==> src/rtl/tinygpu_pkg.sv <==
// Shared framebuffer geometry and receiver state encoding.
package tinygpu_pkg;

  localparam int unsigned FB_W      = 8;
  localparam int unsigned FB_H      = 8;
  localparam int unsigned PIX_BITS  = 4;
  localparam int unsigned CNT_BITS  = 8;
  localparam int unsigned FB_PIXELS = FB_W * FB_H;
  localparam int unsigned FB_AW     = $clog2(FB_PIXELS);

  typedef enum logic {
    RX_IDLE,
    RX_CAPTURE
  } rx_state_t;

endpackage

==> src/rtl/fb_bank.sv <==
// One framebuffer bank: register array with one write port and one
// combinational read port, cleared by synchronous reset.
module fb_bank
  import tinygpu_pkg::*;
(
  input  logic                clk,
  input  logic                rst,
  input  logic                we,
  input  logic [FB_AW-1:0]    waddr,
  input  logic [PIX_BITS-1:0] wdata,
  input  logic [FB_AW-1:0]    raddr,
  output logic [PIX_BITS-1:0] rdata
);

  logic [PIX_BITS-1:0] mem_q [FB_PIXELS];
  logic [PIX_BITS-1:0] mem_d [FB_PIXELS];

  // Next array contents: a single cell updated on write.
  always_comb begin
    mem_d = mem_q;
    if (we) begin
      mem_d[waddr] = wdata;
    end
  end

  // Array state with synchronous clear.
  always_ff @(posedge clk) begin
    if (rst) begin
      mem_q <= '{default: '0};
    end else begin
      mem_q <= mem_d;
    end
  end

  assign rdata = mem_q[raddr];

endmodule

==> src/rtl/pixel_stream_receiver.sv <==
// Reassembles the serial pixel stream into a double-buffered framebuffer.
// Pixels land in the back bank; a full 64-pixel frame swaps banks so the
// readback port always sees a complete frame.
module pixel_stream_receiver
  import tinygpu_pkg::*;
(
  input  logic                clk,
  input  logic                rst,
  input  logic [PIX_BITS-1:0] pixel_data,
  input  logic                frame_sync,
  input  logic [FB_AW-1:0]    rd_addr,
  output logic [PIX_BITS-1:0] rd_data,
  output logic                frame_done,
  output logic [CNT_BITS-1:0] frame_count,
  output logic                err_short,
  output logic                busy
);

  localparam logic [FB_AW-1:0] LastIdx = FB_AW'(FB_PIXELS - 1);

  rx_state_t           state_q, state_d;
  logic [FB_AW-1:0]    wr_idx_q, wr_idx_d;
  logic                front_sel_q, front_sel_d;
  logic                frame_done_q, frame_done_d;
  logic [CNT_BITS-1:0] frame_count_q, frame_count_d;
  logic                err_short_q, err_short_d;
  logic                busy_q, busy_d;
  logic [PIX_BITS-1:0] rd_data_q, rd_data_d;

  logic                we;
  logic [FB_AW-1:0]    waddr;
  logic [PIX_BITS-1:0] bank0_rdata, bank1_rdata;

  // Capture FSM: sync always restarts at index 0; index 63 completes and swaps.
  always_comb begin
    state_d       = state_q;
    wr_idx_d      = wr_idx_q;
    front_sel_d   = front_sel_q;
    frame_done_d  = 1'b0;
    frame_count_d = frame_count_q;
    err_short_d   = err_short_q;
    we            = 1'b0;
    waddr         = wr_idx_q;
    unique case (state_q)
      RX_IDLE: begin
        if (frame_sync) begin
          we       = 1'b1;
          waddr    = '0;
          wr_idx_d = FB_AW'(1);
          state_d  = RX_CAPTURE;
        end
      end
      RX_CAPTURE: begin
        we = 1'b1;
        if (frame_sync) begin
          // Sync before the frame filled: restart without swapping.
          waddr       = '0;
          wr_idx_d    = FB_AW'(1);
          err_short_d = 1'b1;
        end else if (wr_idx_q == LastIdx) begin
          front_sel_d   = ~front_sel_q;
          frame_done_d  = 1'b1;
          frame_count_d = frame_count_q + CNT_BITS'(1);
          wr_idx_d      = '0;
          state_d       = RX_IDLE;
        end else begin
          wr_idx_d = wr_idx_q + FB_AW'(1);
        end
      end
    endcase
    busy_d    = (state_d == RX_CAPTURE);
    // Uses the pre-swap select, so a read in the swap cycle sees the old frame.
    rd_data_d = front_sel_q ? bank1_rdata : bank0_rdata;
  end

  // State and registered outputs.
  always_ff @(posedge clk) begin
    if (rst) begin
      state_q       <= RX_IDLE;
      wr_idx_q      <= '0;
      front_sel_q   <= 1'b0;
      frame_done_q  <= 1'b0;
      frame_count_q <= '0;
      err_short_q   <= 1'b0;
      busy_q        <= 1'b0;
      rd_data_q     <= '0;
    end else begin
      state_q       <= state_d;
      wr_idx_q      <= wr_idx_d;
      front_sel_q   <= front_sel_d;
      frame_done_q  <= frame_done_d;
      frame_count_q <= frame_count_d;
      err_short_q   <= err_short_d;
      busy_q        <= busy_d;
      rd_data_q     <= rd_data_d;
    end
  end

  // Back bank is the one not selected as front.
  fb_bank u_bank0 (
    .clk   (clk),
    .rst   (rst),
    .we    (we & front_sel_q),
    .waddr (waddr),
    .wdata (pixel_data),
    .raddr (rd_addr),
    .rdata (bank0_rdata)
  );

  fb_bank u_bank1 (
    .clk   (clk),
    .rst   (rst),
    .we    (we & ~front_sel_q),
    .waddr (waddr),
    .wdata (pixel_data),
    .raddr (rd_addr),
    .rdata (bank1_rdata)
  );

  assign rd_data     = rd_data_q;
  assign frame_done  = frame_done_q;
  assign frame_count = frame_count_q;
  assign err_short   = err_short_q;
  assign busy        = busy_q;

endmodule

==> config.mk <==
export PLATFORM = ihp-sg13g2
export DESIGN_NAME = pixel_stream_receiver
export DESIGN_NICKNAME = d
export VERILOG_FILES = /design/src/rtl/tinygpu_pkg.sv /design/src/rtl/fb_bank.sv /design/src/rtl/pixel_stream_receiver.sv
export SDC_FILE = /design/constraint.sdc
export NUM_CORES = 1
export LEC_CHECK = 0
export ABC_AREA = 1
export BUFFER_PORTS_ARGS = -buffer_cell sg13g2_buf_2
export CORE_ASPECT_RATIO = 0.8
export CORE_MARGIN = 20
export CORE_UTILIZATION = 57
export CTS_CLUSTER_DIAMETER = 100
export DETAILED_ROUTE_END_ITERATION = 10
export PLACE_DENSITY = 0.81
export SETUP_SLACK_MARGIN = 0.3
export SLEW_MARGIN = 15
export SYNTH_ARGS = -nofsm -noshare
export SYNTH_HDL_FRONTEND = slang
export SYNTH_SLANG_ARGS = --single-unit
export TNS_END_PERCENT = 10
==> constraint.sdc <==
create_clock -name clk -period 1.4 [get_ports clk]
set_input_delay 0.07 -clock clk [delete_from_list [all_inputs] [get_ports clk]]
set_output_delay 0.07 -clock clk [all_outputs]
set_load 0.1 [all_outputs]
==> results of run 1 <==
## final cells by class
cell class,count,area (um^2),area share
Timing Repair Buffer,800,10200,0.151
Multi-Input combinational cell,2243,19900,0.295
Clock buffer,97,4400,0.0653
Clock inverter,1,7.26,0.000108
Inverter,523,2930,0.0434
Tie cell,534,3880,0.0575
Sequential cell,534,26200,0.388
## final timing paths
| path | start | end | slack (ns) |
|---|---|---|---|
| max | wr_idx_q[2] | u_bank0.mem_q[0] | -0.07 |
| min | rst | frame_count[2] | -0.06 |
| max reg2reg | wr_idx_q[2] | u_bank0.mem_q[0] | -0.07 |
| min reg2reg | u_bank0.mem_q[62] | u_bank0.mem_q[62] | 0.29 |
## placed cells by master (no fill, tap or decap)
cell,n
a22oi_1,2
inv_2,5
o21ai_1,578
nor3_1,10
buf_1,348
buf_8,141
nor4_1,1
inv_4,9
nand2_1,436
a21oi_2,15
nand3_1,498
and4_1,1
tiehi,534
nand2_2,15
nor2b_1,8
nor2_1,37
nand2b_1,16
nor2b_2,4
nor2_2,18
and2_1,3
buf_16,121
buf_2,173
dlygate4sd3_1,4
dfrbpq_1,527
dfrbpq_2,7
and2_2,1
inv_1,508
nor3_2,11
a221oi_1,1
and3_1,1
nor4_2,8
inv_8,2
buf_4,110
xnor2_1,2
a21oi_1,577
## kinds of logic (layout without fill, tap and decap cells)
family / Yosys count / after routing / share of synthesized area
buffers and inverters: 921 / 1421 / 0.116
XOR/XNOR: 2 / 2 / 0.000561
AO/OA/AOI/OAI: 1173 / 1173 / 0.206
other: 1 / 534 / 0.000140
flip-flops: 534 / 534 / 0.505
AND/OR/NAND/NOR: 1068 / 1068 / 0.172
## repair_timing
action                     in CTS  in global routing
setup buffers                  54                 56
setup endpoints to repair     528                529
resized for setup             104                188
hold endpoints to repair        9                  4
pin swaps                      25                 96
## state kept, by name, indices dropped and copies added (netlist names)
register / cells
frame_count: 8
err_short: 1
frame_done: 1
rd_data: 4
busy: 1
front_sel_q: 1
u_bank1.mem_q: 256
wr_idx_q: 6
u_bank0.mem_q: 256
## worst max-delay path: stages (launching register included)
cell and delay [ns]:
dfrbpq_2 0.21, buf_1 0.11, nand2_2 0.13, nor2_2 0.14
buf_8 0.12, nor2b_2 0.15, buf_8 0.11, nand2_1 0.08
buf_4 0.12, o21ai_1 0.11, a21oi_1 0.05
## through the flow
step / util / worst slack (ns) / hold slack, ns / instance area, um^2
global route: 0.757 / -0.126 / -0.117 / 67400
CTS: 0.738 / 0.102 / -0.116 / 65700
global placement: 0.677 / -0.113 / 0.254 / 60300
detailed placement: 0.677 / -0.128 / 0.256 / 60300
finish: 0.757 / -0.0690 / -0.0647 / 67400
floorplan: - / 0.0321 / 0.266 / 55800
## power groups by stage
stage | logic (uW) | registers (uW) | clock network (uW)
detailed placement | 2270 | 20900 | 0
finish | 2490 | 20700 | 15000
CTS | 2320 | 20700 | 14900
floorplan | 1220 | 20900 | 0
global placement | 2220 | 20900 | 0
global route | 2670 | 20700 | 15500
## per-layer routing
layer,wire [um],global-route usage,part of all wire
Metal2,63600,0.333,0.47
Metal3,56000,0.210,0.42
Metal4,14100,0.0115,0.11
Metal5,336,0.000406,0.0025
==> metrics.md, run 1 <==
| Metric | Value |
|---|---|
| CTS clk-pin slew, worst paths | 0.03 ns |
| N_diodes | 0 |
| Worst-path maximum fanout | 8 |
| Crit. End Element | register |
| Dominant cell type by area after synthesis | dfrbpq_1 |
| Peak VDD IR | 19.4 mV |
| Starting Density | 0.582 |
| Worst-margin pin slew | ~0.38 ns |
| Final setup viols | 20 |
| TAP cells | 0 |
| Sequential-to-total area share from yosys stat | 0.505 |
| CP Launch Type | register |
| Final Cycle Share | 1.05 |
| GRT Total Usage | 0.135 |
| Mean post-synth cell area | 14.0 um^2 |
| Placed cells | between 4,000 and 5,000 |
| Fmax | 681 MHz |
| Area contributors post-synth | dfrbpq_1, a21oi_1, o21ai_1, nand3_1, nand2_1 |
| Initial antenna violation count | 0 |
| Drt total wl | 134 mm |
| Ports | 28 |
| Fin cells | 4,732 |
| Outcome | finished with violations |
| Most used flip-flop cell after synthesis | dfrbpq_1 |
| Nets@finish | 4,733 |
| Area of the mapped netlist | roughly 0.052 mm^2 |
| WS Path Type | register to register |
| Count leader, synth | a21oi_1 |
| Yosys cell types | 29 |
| Final setup TNS | -0.570 ns |
| Fill cells | 3,585 |
| Final worst slack | -0.0690 ns |
| Max Buffers Root-to-Sink | 3 |
| Switching part of the total | 0.172 |
| P_leak | 1.91 uW |
| Dpl hpwl | around 90 mm |
| Row count | 70 |
| H-tree levels | 4 |
| Drc violations | 0 |
| Net Sw Power | 6570 uW |
| Core ar. | 0.0890 mm^2 |
| Global-route wire length before repair | between 150 and 200 mm |
| Global route overflow | 0 |
| Root Driver | buf_16 |
| Hold Crit Depth | 2 |
| DR iter-0 viols | 2,657 |
| Synthesized flop and latch total | 534 |
| Max-Cap Viols | 0 |
| Gpl congestion | 0.489 |
| Pwr/cell area | approximately 570 mW/mm^2 |
| HP Class | input port to register |
| Cts bufs inserted | 84 |
| Port Buf Inserts | 27 |
| Internal | 31,700 uW |
| Later-pin clock latency in the skew report | 0.33 ns |
| Die H | 310 um |
| TritonCTS Sinks | 534 |
| Die W | 377 um |
| R2r worst-path depth | 10 |
| Wire per inst | between 20 and 30 um |
| Area of the die | roughly 0.12 mm^2 |
| Sequential share of power | 0.542 |
| Design Power | 38,200 uW |
| Combinational power share | 0.065 |
| Pins Over Slew Limit | 0 |
| Vias/cell | 6.30 |
| Pin count of the biggest net entering global routing | 17 |
| ANT nets after route | 0 |
| Pins over their fanout limit | 1 |
| Area growth syn-to-layout | 30.2% |
| Detailed Routing Iterations Pass 1 | 6 |
| Max_slew headroom | 0.847 |
| RSZ-0062 raised after global routing | true |
| Vias in the first global route | 27,135 |
| Failing checks | negative hold slack, max-fanout violations, negative setup slack |
| Post-synth top cells | a21oi_1, o21ai_1, dfrbpq_1 |
| Via count | 29,798 |
| WP data required | 1.60 ns |
| Fin crit period | around 1.5 ns |
| Yosys warning total | 1 |
| Clk pwr share | 0.392 |
| Arr. time, crit path | 1.67 ns |
| Hold Slack | -0.0647 ns |
| Share of layout cells above drive strength 1 | 0.135 |
| Post-CTS Hold Fix Bufs | 4 |
| CTS tree | done |
| Area share of the largest cell type after synthesis | 0.505 |
| Hold violation total from the final report | 4 |
| Clock Skews | 0.00877 ns |
| Synth Instances | about 3,700 |
No activity file was read; power rests on OpenSTA's default activity.
==> run 2: changes to the inputs <==
CORE_UTILIZATION = 63   (was 57)
PLACE_DENSITY = 0.85   (was 0.81)
clock period = 1.55 ns   (was 1.4 ns; I/O delays follow)
==> metrics.md, run 2 (synthesis results as in run 1) <==
| Metric | Value |
|---|---|
| Worst-margin pin slew | 0.325 ns (-0.0574 ns) |
| Max-Cap Viols | 0 (unchanged) |
| Share of layout cells above drive strength 1 | 0.0974 (-0.0379) |
| Ports | 28 (unchanged) |
| Max_slew headroom | 0.870 (+0.0229) |
| Global-route wire length before repair | 188 mm (-1.3%) |
| Clock Skews | 0.0181 ns (+0.00934 ns) |
| Fin crit period | 1.47 ns (+0.00424 ns) |
| Final setup viols | 0 (-100%) |
| Pins Over Slew Limit | 0 (unchanged) |
| Die H | 296 um (-4.3%) |
| GRT Total Usage | 0.146 (+0.0108) |
| Area growth syn-to-layout | 23.8% |
| Nets@finish | 4,674 (-1.2%) |
| Pins over their fanout limit | 1 (unchanged) |
| DR iter-0 viols | 2,730 (+2.7%) |
| Gpl congestion | 0.484 (-0.98%) |
| P_leak | 1.55 uW (-19%) |
| Via count | 29,345 (-1.5%) |
| WP data required | 1.76 ns (+0.16 ns) |
| Initial antenna violation count | 0 (unchanged) |
| Outcome | finished with violations |
| Wire per inst | 27.4 um (-3.1%) |
| CP Launch Type | register |
| Commonest non-fill, non-tap cell in the layout | a21oi_1 |
| N_diodes | 0 (unchanged) |
| Vias/cell | 6.28 (-0.28%) |
| Drt total wl | 128 mm (-4.3%) |
| Final Cycle Share | 0.950 (-0.0988) |
| Peak VDD IR | 7.57 mV (-61%) |
| Commonest cells after routing, fill and taps aside | a21oi_1, o21ai_1, tiehi |
| Drc violations | 0 (unchanged) |
| Global route overflow | 0 (unchanged) |
| TritonCTS Sinks | 534 (unchanged) |
| Dpl hpwl | 86.7 mm (-3.4%) |
| HP Class | input port to register |
| Pin count of the biggest net entering global routing | 17 (unchanged) |
| CTS tree | done |
| Crit. End Element | register |
| ANT nets after route | 0 (unchanged) |
| Final setup TNS | 0 ns (+0.570 ns) |
| Root Driver | buf_16 |
| Max Buffers Root-to-Sink | 3 (unchanged) |
| Row count | 67 (-4.3%) |
| Failing checks | max-fanout violations |
| Hold violation total from the final report | 0 (-4) |
| Port Buf Inserts | 27 (unchanged) |
| Pwr/cell area | 534 mW/mm^2 (-5.8%) |
| Design Power | 34,200 uW (-10%) |
| WS Path Type | register to register |
| Vias in the first global route | 27,081 (-0.20%) |
| Final worst slack | 0.0768 ns (+0.146 ns) |
| RSZ-0062 raised after global routing | true |
| Fmax | 679 MHz (-0.29%) |
| Worst-path maximum fanout | 3 (-5) |
| Starting Density | 0.639 (+0.0570) |
| Core ar. | 0.0811 mm^2 (-8.9%) |
| Later-pin clock latency in the skew report | 0.34 ns (about the same) |
| DP Worst Slack | -0.195 ns (-0.0675 ns) |
| H-tree levels | 4 (unchanged) |
| Detailed Routing Iterations Pass 1 | 7 (+1) |
| CTS clk-pin slew, worst paths | 0.03 ns (about the same) |
| Area of the die | 0.107 mm^2 (-8.4%) |
| Die W | 361 um (-4.4%) |
| Cts bufs inserted | 84 (unchanged) |
| TAP cells | 0 (unchanged) |
| Arr. time, crit path | 1.68 ns (about the same) |
-- run 2: area by class of cell --
class	instances	area, um^2
clock buffer	97	4400
sequential	534	26200
inverter	523	2900
timing repair buffer	741	6970
fill	3030	17000
clock inverter	1	7.26
multi-input combinational	2243	19800
tie	534	3880
-- run 2: worst paths after layout --
path,from,endpoint,slack (ns),cells past startpoint
worst max-delay path,wr_idx_q[0],wr_idx_q[5],0.08,15
worst min-delay path,rd_addr[5],rd_data[0],0.07,4
worst max register to register,wr_idx_q[0],wr_idx_q[5],0.08,15
worst min register to register,u_bank0.mem_q[30],u_bank0.mem_q[30],0.28,2
-- run 2: power breakdown --
| group | switching [uW] | internal [uW] |
|---|---|---|
| Clock | 4440 | 9080 |
| Sequential | 15.0 | 18700 |
| Combinational | 1390 | 607 |
| Total | 5850 | 28400 |
-- run 2: routing by layer --
| metal | global-route usage | wire length, um | part of all wire |
|---|---|---|---|
| Metal5 | 0 | 377 | 0.0029 |
| Metal4 | 0.0197 | 15300 | 0.12 |
| Metal3 | 0.228 | 54300 | 0.42 |
| Metal2 | 0.351 | 58200 | 0.45 |
-- run 2: critical path, stage by stage (launching register included) --
cell      delay [ns]
dfrbpq_2        0.20
nand2_2         0.08
nor2_2          0.12
inv_4           0.05
nor2_2          0.06
nand3_1         0.11
buf_1           0.10
buf_1           0.07
buf_2           0.08
buf_2           0.08
buf_1           0.07
buf_1           0.07
buf_1           0.06
buf_1           0.07
a22oi_1         0.08
nor3_1          0.06
-- run 2: repair_timing --
item / CTS / global route
hold buffers: 4 / 0
setup endpoints to repair: 525 / 522
resized for setup: 98 / 79
endpoints found under the hold margin: 5 / 0
setup buffers: 57 / 46
pin swaps: 20 / 27
-- run 2: stage by stage --
step / cell area (um^2) / util / instances / hold WS (ns)
floorplan: 55700 / - / 4232 / 0.266
global placement: 58100 / 0.716 / 4465 / 0.271
detailed placement: 58100 / 0.716 / 4468 / 0.265
CTS: 63400 / 0.782 / 4627 / 0.00244
global route: 64100 / 0.791 / 4673 / 0.0214
finish: 64100 / 0.791 / 4673 / 0.0750
==> run 3: changes to the inputs <==
clock period = 1.89 ns   (was 1.55 ns; I/O delays follow)
==> metrics.md, run 3 (synthesis results as in run 1) <==
| Metric | Value |
|---|---|
| Outcome | finished with violations |
| Failing checks | max-fanout violations |
| Max_slew headroom | 0.833 (-0.0369) |
| Internal | 23,200 uW (-18%) |
| Post-layout util | 0.764 (-0.0263) |
| Area of the die | 0.107 mm^2 (unchanged) |
| Crit. End Element | register |
| Final Cycle Share | 0.892 (-0.0588) |
| Switching part of the total | 0.168 (-0.00259) |
| Wire per inst | 25.8 um (-6.0%) |
| Clk pwr share | 0.396 (about the same) |
| Share of layout cells above drive strength 1 | 0.0607 (-0.0367) |
| Root Driver | buf_16 |
| Core ar. | 0.0811 mm^2 (unchanged) |
| Final setup viols | 0 (unchanged) |
| Pin count of the biggest net entering global routing | 17 (unchanged) |
| Gpl congestion | 0.486 (+0.52%) |
| CTS tree | done |
| CP Launch Type | register |
| Area growth syn-to-layout | 19.7% |
| WS Path Type | register to register |
| CTS clk-pin slew, worst paths | 0.03 ns (about the same) |
| Starting Density | 0.639 (unchanged) |
| Drc violations | 0 (unchanged) |
| Fin cells | 4,513 (-3.4%) |
| Drt total wl | 116 mm (-9.2%) |
| Die H | 296 um (unchanged) |
| TritonCTS Sinks | 534 (unchanged) |
| Port Buf Inserts | 27 (unchanged) |
| RSZ-0062 raised after global routing | true |
| Commonest non-fill, non-tap cell in the layout | a21oi_1 |
| Pins Over Slew Limit | 0 (unchanged) |
| Peak VDD IR | 9.72 mV (+28%) |
| ANT nets after route | 0 (unchanged) |
| Max-Cap Viols | 0 (unchanged) |
| Fmax | 593 MHz (-13%) |
| TAP cells | 0 (unchanged) |
| Worst-path maximum fanout | 8 (+5) |
| GRT Total Usage | 0.138 (-0.00851) |
| N_diodes | 0 (unchanged) |
| Final setup TNS | 0 ns (unchanged) |
| Net Sw Power | 4690 uW (-20%) |
| WP data required | 2.10 ns (+0.34 ns) |
| Worst-margin pin slew | 0.418 ns (+0.0926 ns) |
| Pwr/cell area | 450 mW/mm^2 (-16%) |
| P_leak | 1.59 uW (+2.7%) |
| DR iter-0 viols | 1,961 (-28%) |
| Dpl hpwl | 85.0 mm (-2.0%) |
| Detailed Routing Iterations Pass 1 | 5 (-2) |
| Die W | 361 um (unchanged) |
| HP Class | input port to register |
| Commonest cells after routing, fill and taps aside | a21oi_1, o21ai_1, tiehi |
| Placed cells | 4,361 (-2.4%) |
| Later-pin clock latency in the skew report | 0.34 ns (about the same) |
| Cts bufs inserted | 84 (unchanged) |
| Fin crit period | 1.69 ns (+0.212 ns) |
| R2r worst-path depth | 8 (-7) |
| Row count | 67 (unchanged) |
| Hold Crit Depth | 3 (-1) |
| Initial antenna violation count | 0 (unchanged) |
| Sequential share of power | 0.551 (+0.004) |
| Hold violation total from the final report | 0 (unchanged) |
| Global-route wire length before repair | 178 mm (-5.4%) |
| Vias/cell | 6.08 (-3.1%) |
| Clock Skews | 0.0186 ns (+0.000439 ns) |
| Via count | 27,460 (-6.4%) |
| H-tree levels | 4 (unchanged) |
| Combinational power share | 0.053 (-0.005) |
| Arr. time, crit path | 1.90 ns (+0.22 ns) |
| Global route overflow | 0 (unchanged) |
| Max Buffers Root-to-Sink | 3 (unchanged) |
| Pins over their fanout limit | 1 (unchanged) |
| Ports | 28 (unchanged) |
| Vias in the first global route | 25,988 (-4.0%) |
| Nets@finish | 4,514 (-3.4%) |
[run 3: cell count changes in the layout (fill, tap and decap cells not counted), sizes merged]
cell         delta
buf           -158
dlygate4sd3     -2
[run 3: final cells by class]
cell class	instances	area [um^2]
multi-input cells	2243	19600
clock inverters	1	7.26
clock buffers	97	4400
fillers	3420	19100
repair buffers	581	5020
flip-flops and latches	534	26200
inverters	523	2860
tie cells	534	3880
[run 3: worst max-delay path, stage by stage (launching register included)]
cell      delay (ns)
dfrbpq_1        0.22
inv_1           0.16
nand2_1         0.11
nor2_1          0.12
buf_2           0.20
buf_1           0.20
nand3_1         0.31
o21ai_1         0.17
a21oi_1         0.06
[run 3: worst paths after layout]
kind	start	slack, ns	endpoint
min	pixel_data[3]	0.11	u_bank1.mem_q[75]
max	wr_idx_q[0]	0.20	u_bank0.mem_q[204]
min reg2reg	u_bank0.mem_q[172]	0.29	u_bank0.mem_q[172]
max reg2reg	wr_idx_q[0]	0.20	u_bank0.mem_q[204]
[run 3: routing by layer]
layer   wire (um)  global-route usage  part of all wire
Metal3      50700               0.219              0.44
Metal5         85                   0           0.00073
Metal2      56600               0.339              0.49
Metal4       8890             0.00494             0.076
[run 3: timing repair]
item / 4_1_cts / 5_1_grt
setup endpoints to repair: 238 / 456
endpoints found under the hold margin: 6 / 0
hold buffers: 2 / 0
pin swaps: 4 / 15
setup buffers: 15 / 37
gates resized for setup: 1 / 23
[run 3: metrics by stage]
step | hold WS [ns] | total power (uW) | worst slack, ns | cell area (um^2)
detailed placement | 0.278 | 16900 | 0.0822 | 56900
CTS | 0.0633 | 27800 | 0.192 | 61500
floorplan | 0.266 | 16400 | 0.351 | 55700
finish | 0.114 | 27900 | 0.205 | 62000
global route | 0.0462 | 28400 | 0.116 | 62000
global placement | 0.274 | 16900 | 0.135 | 56900
[run 3: power by group through the flow]
stage	logic, uW	registers (uW)	clock network, uW
floorplan	898	15500	0
global placement	1370	15500	0
detailed placement	1400	15500	0
CTS	1430	15400	11000
global route	1630	15400	11400
finish	1490	15400	11000
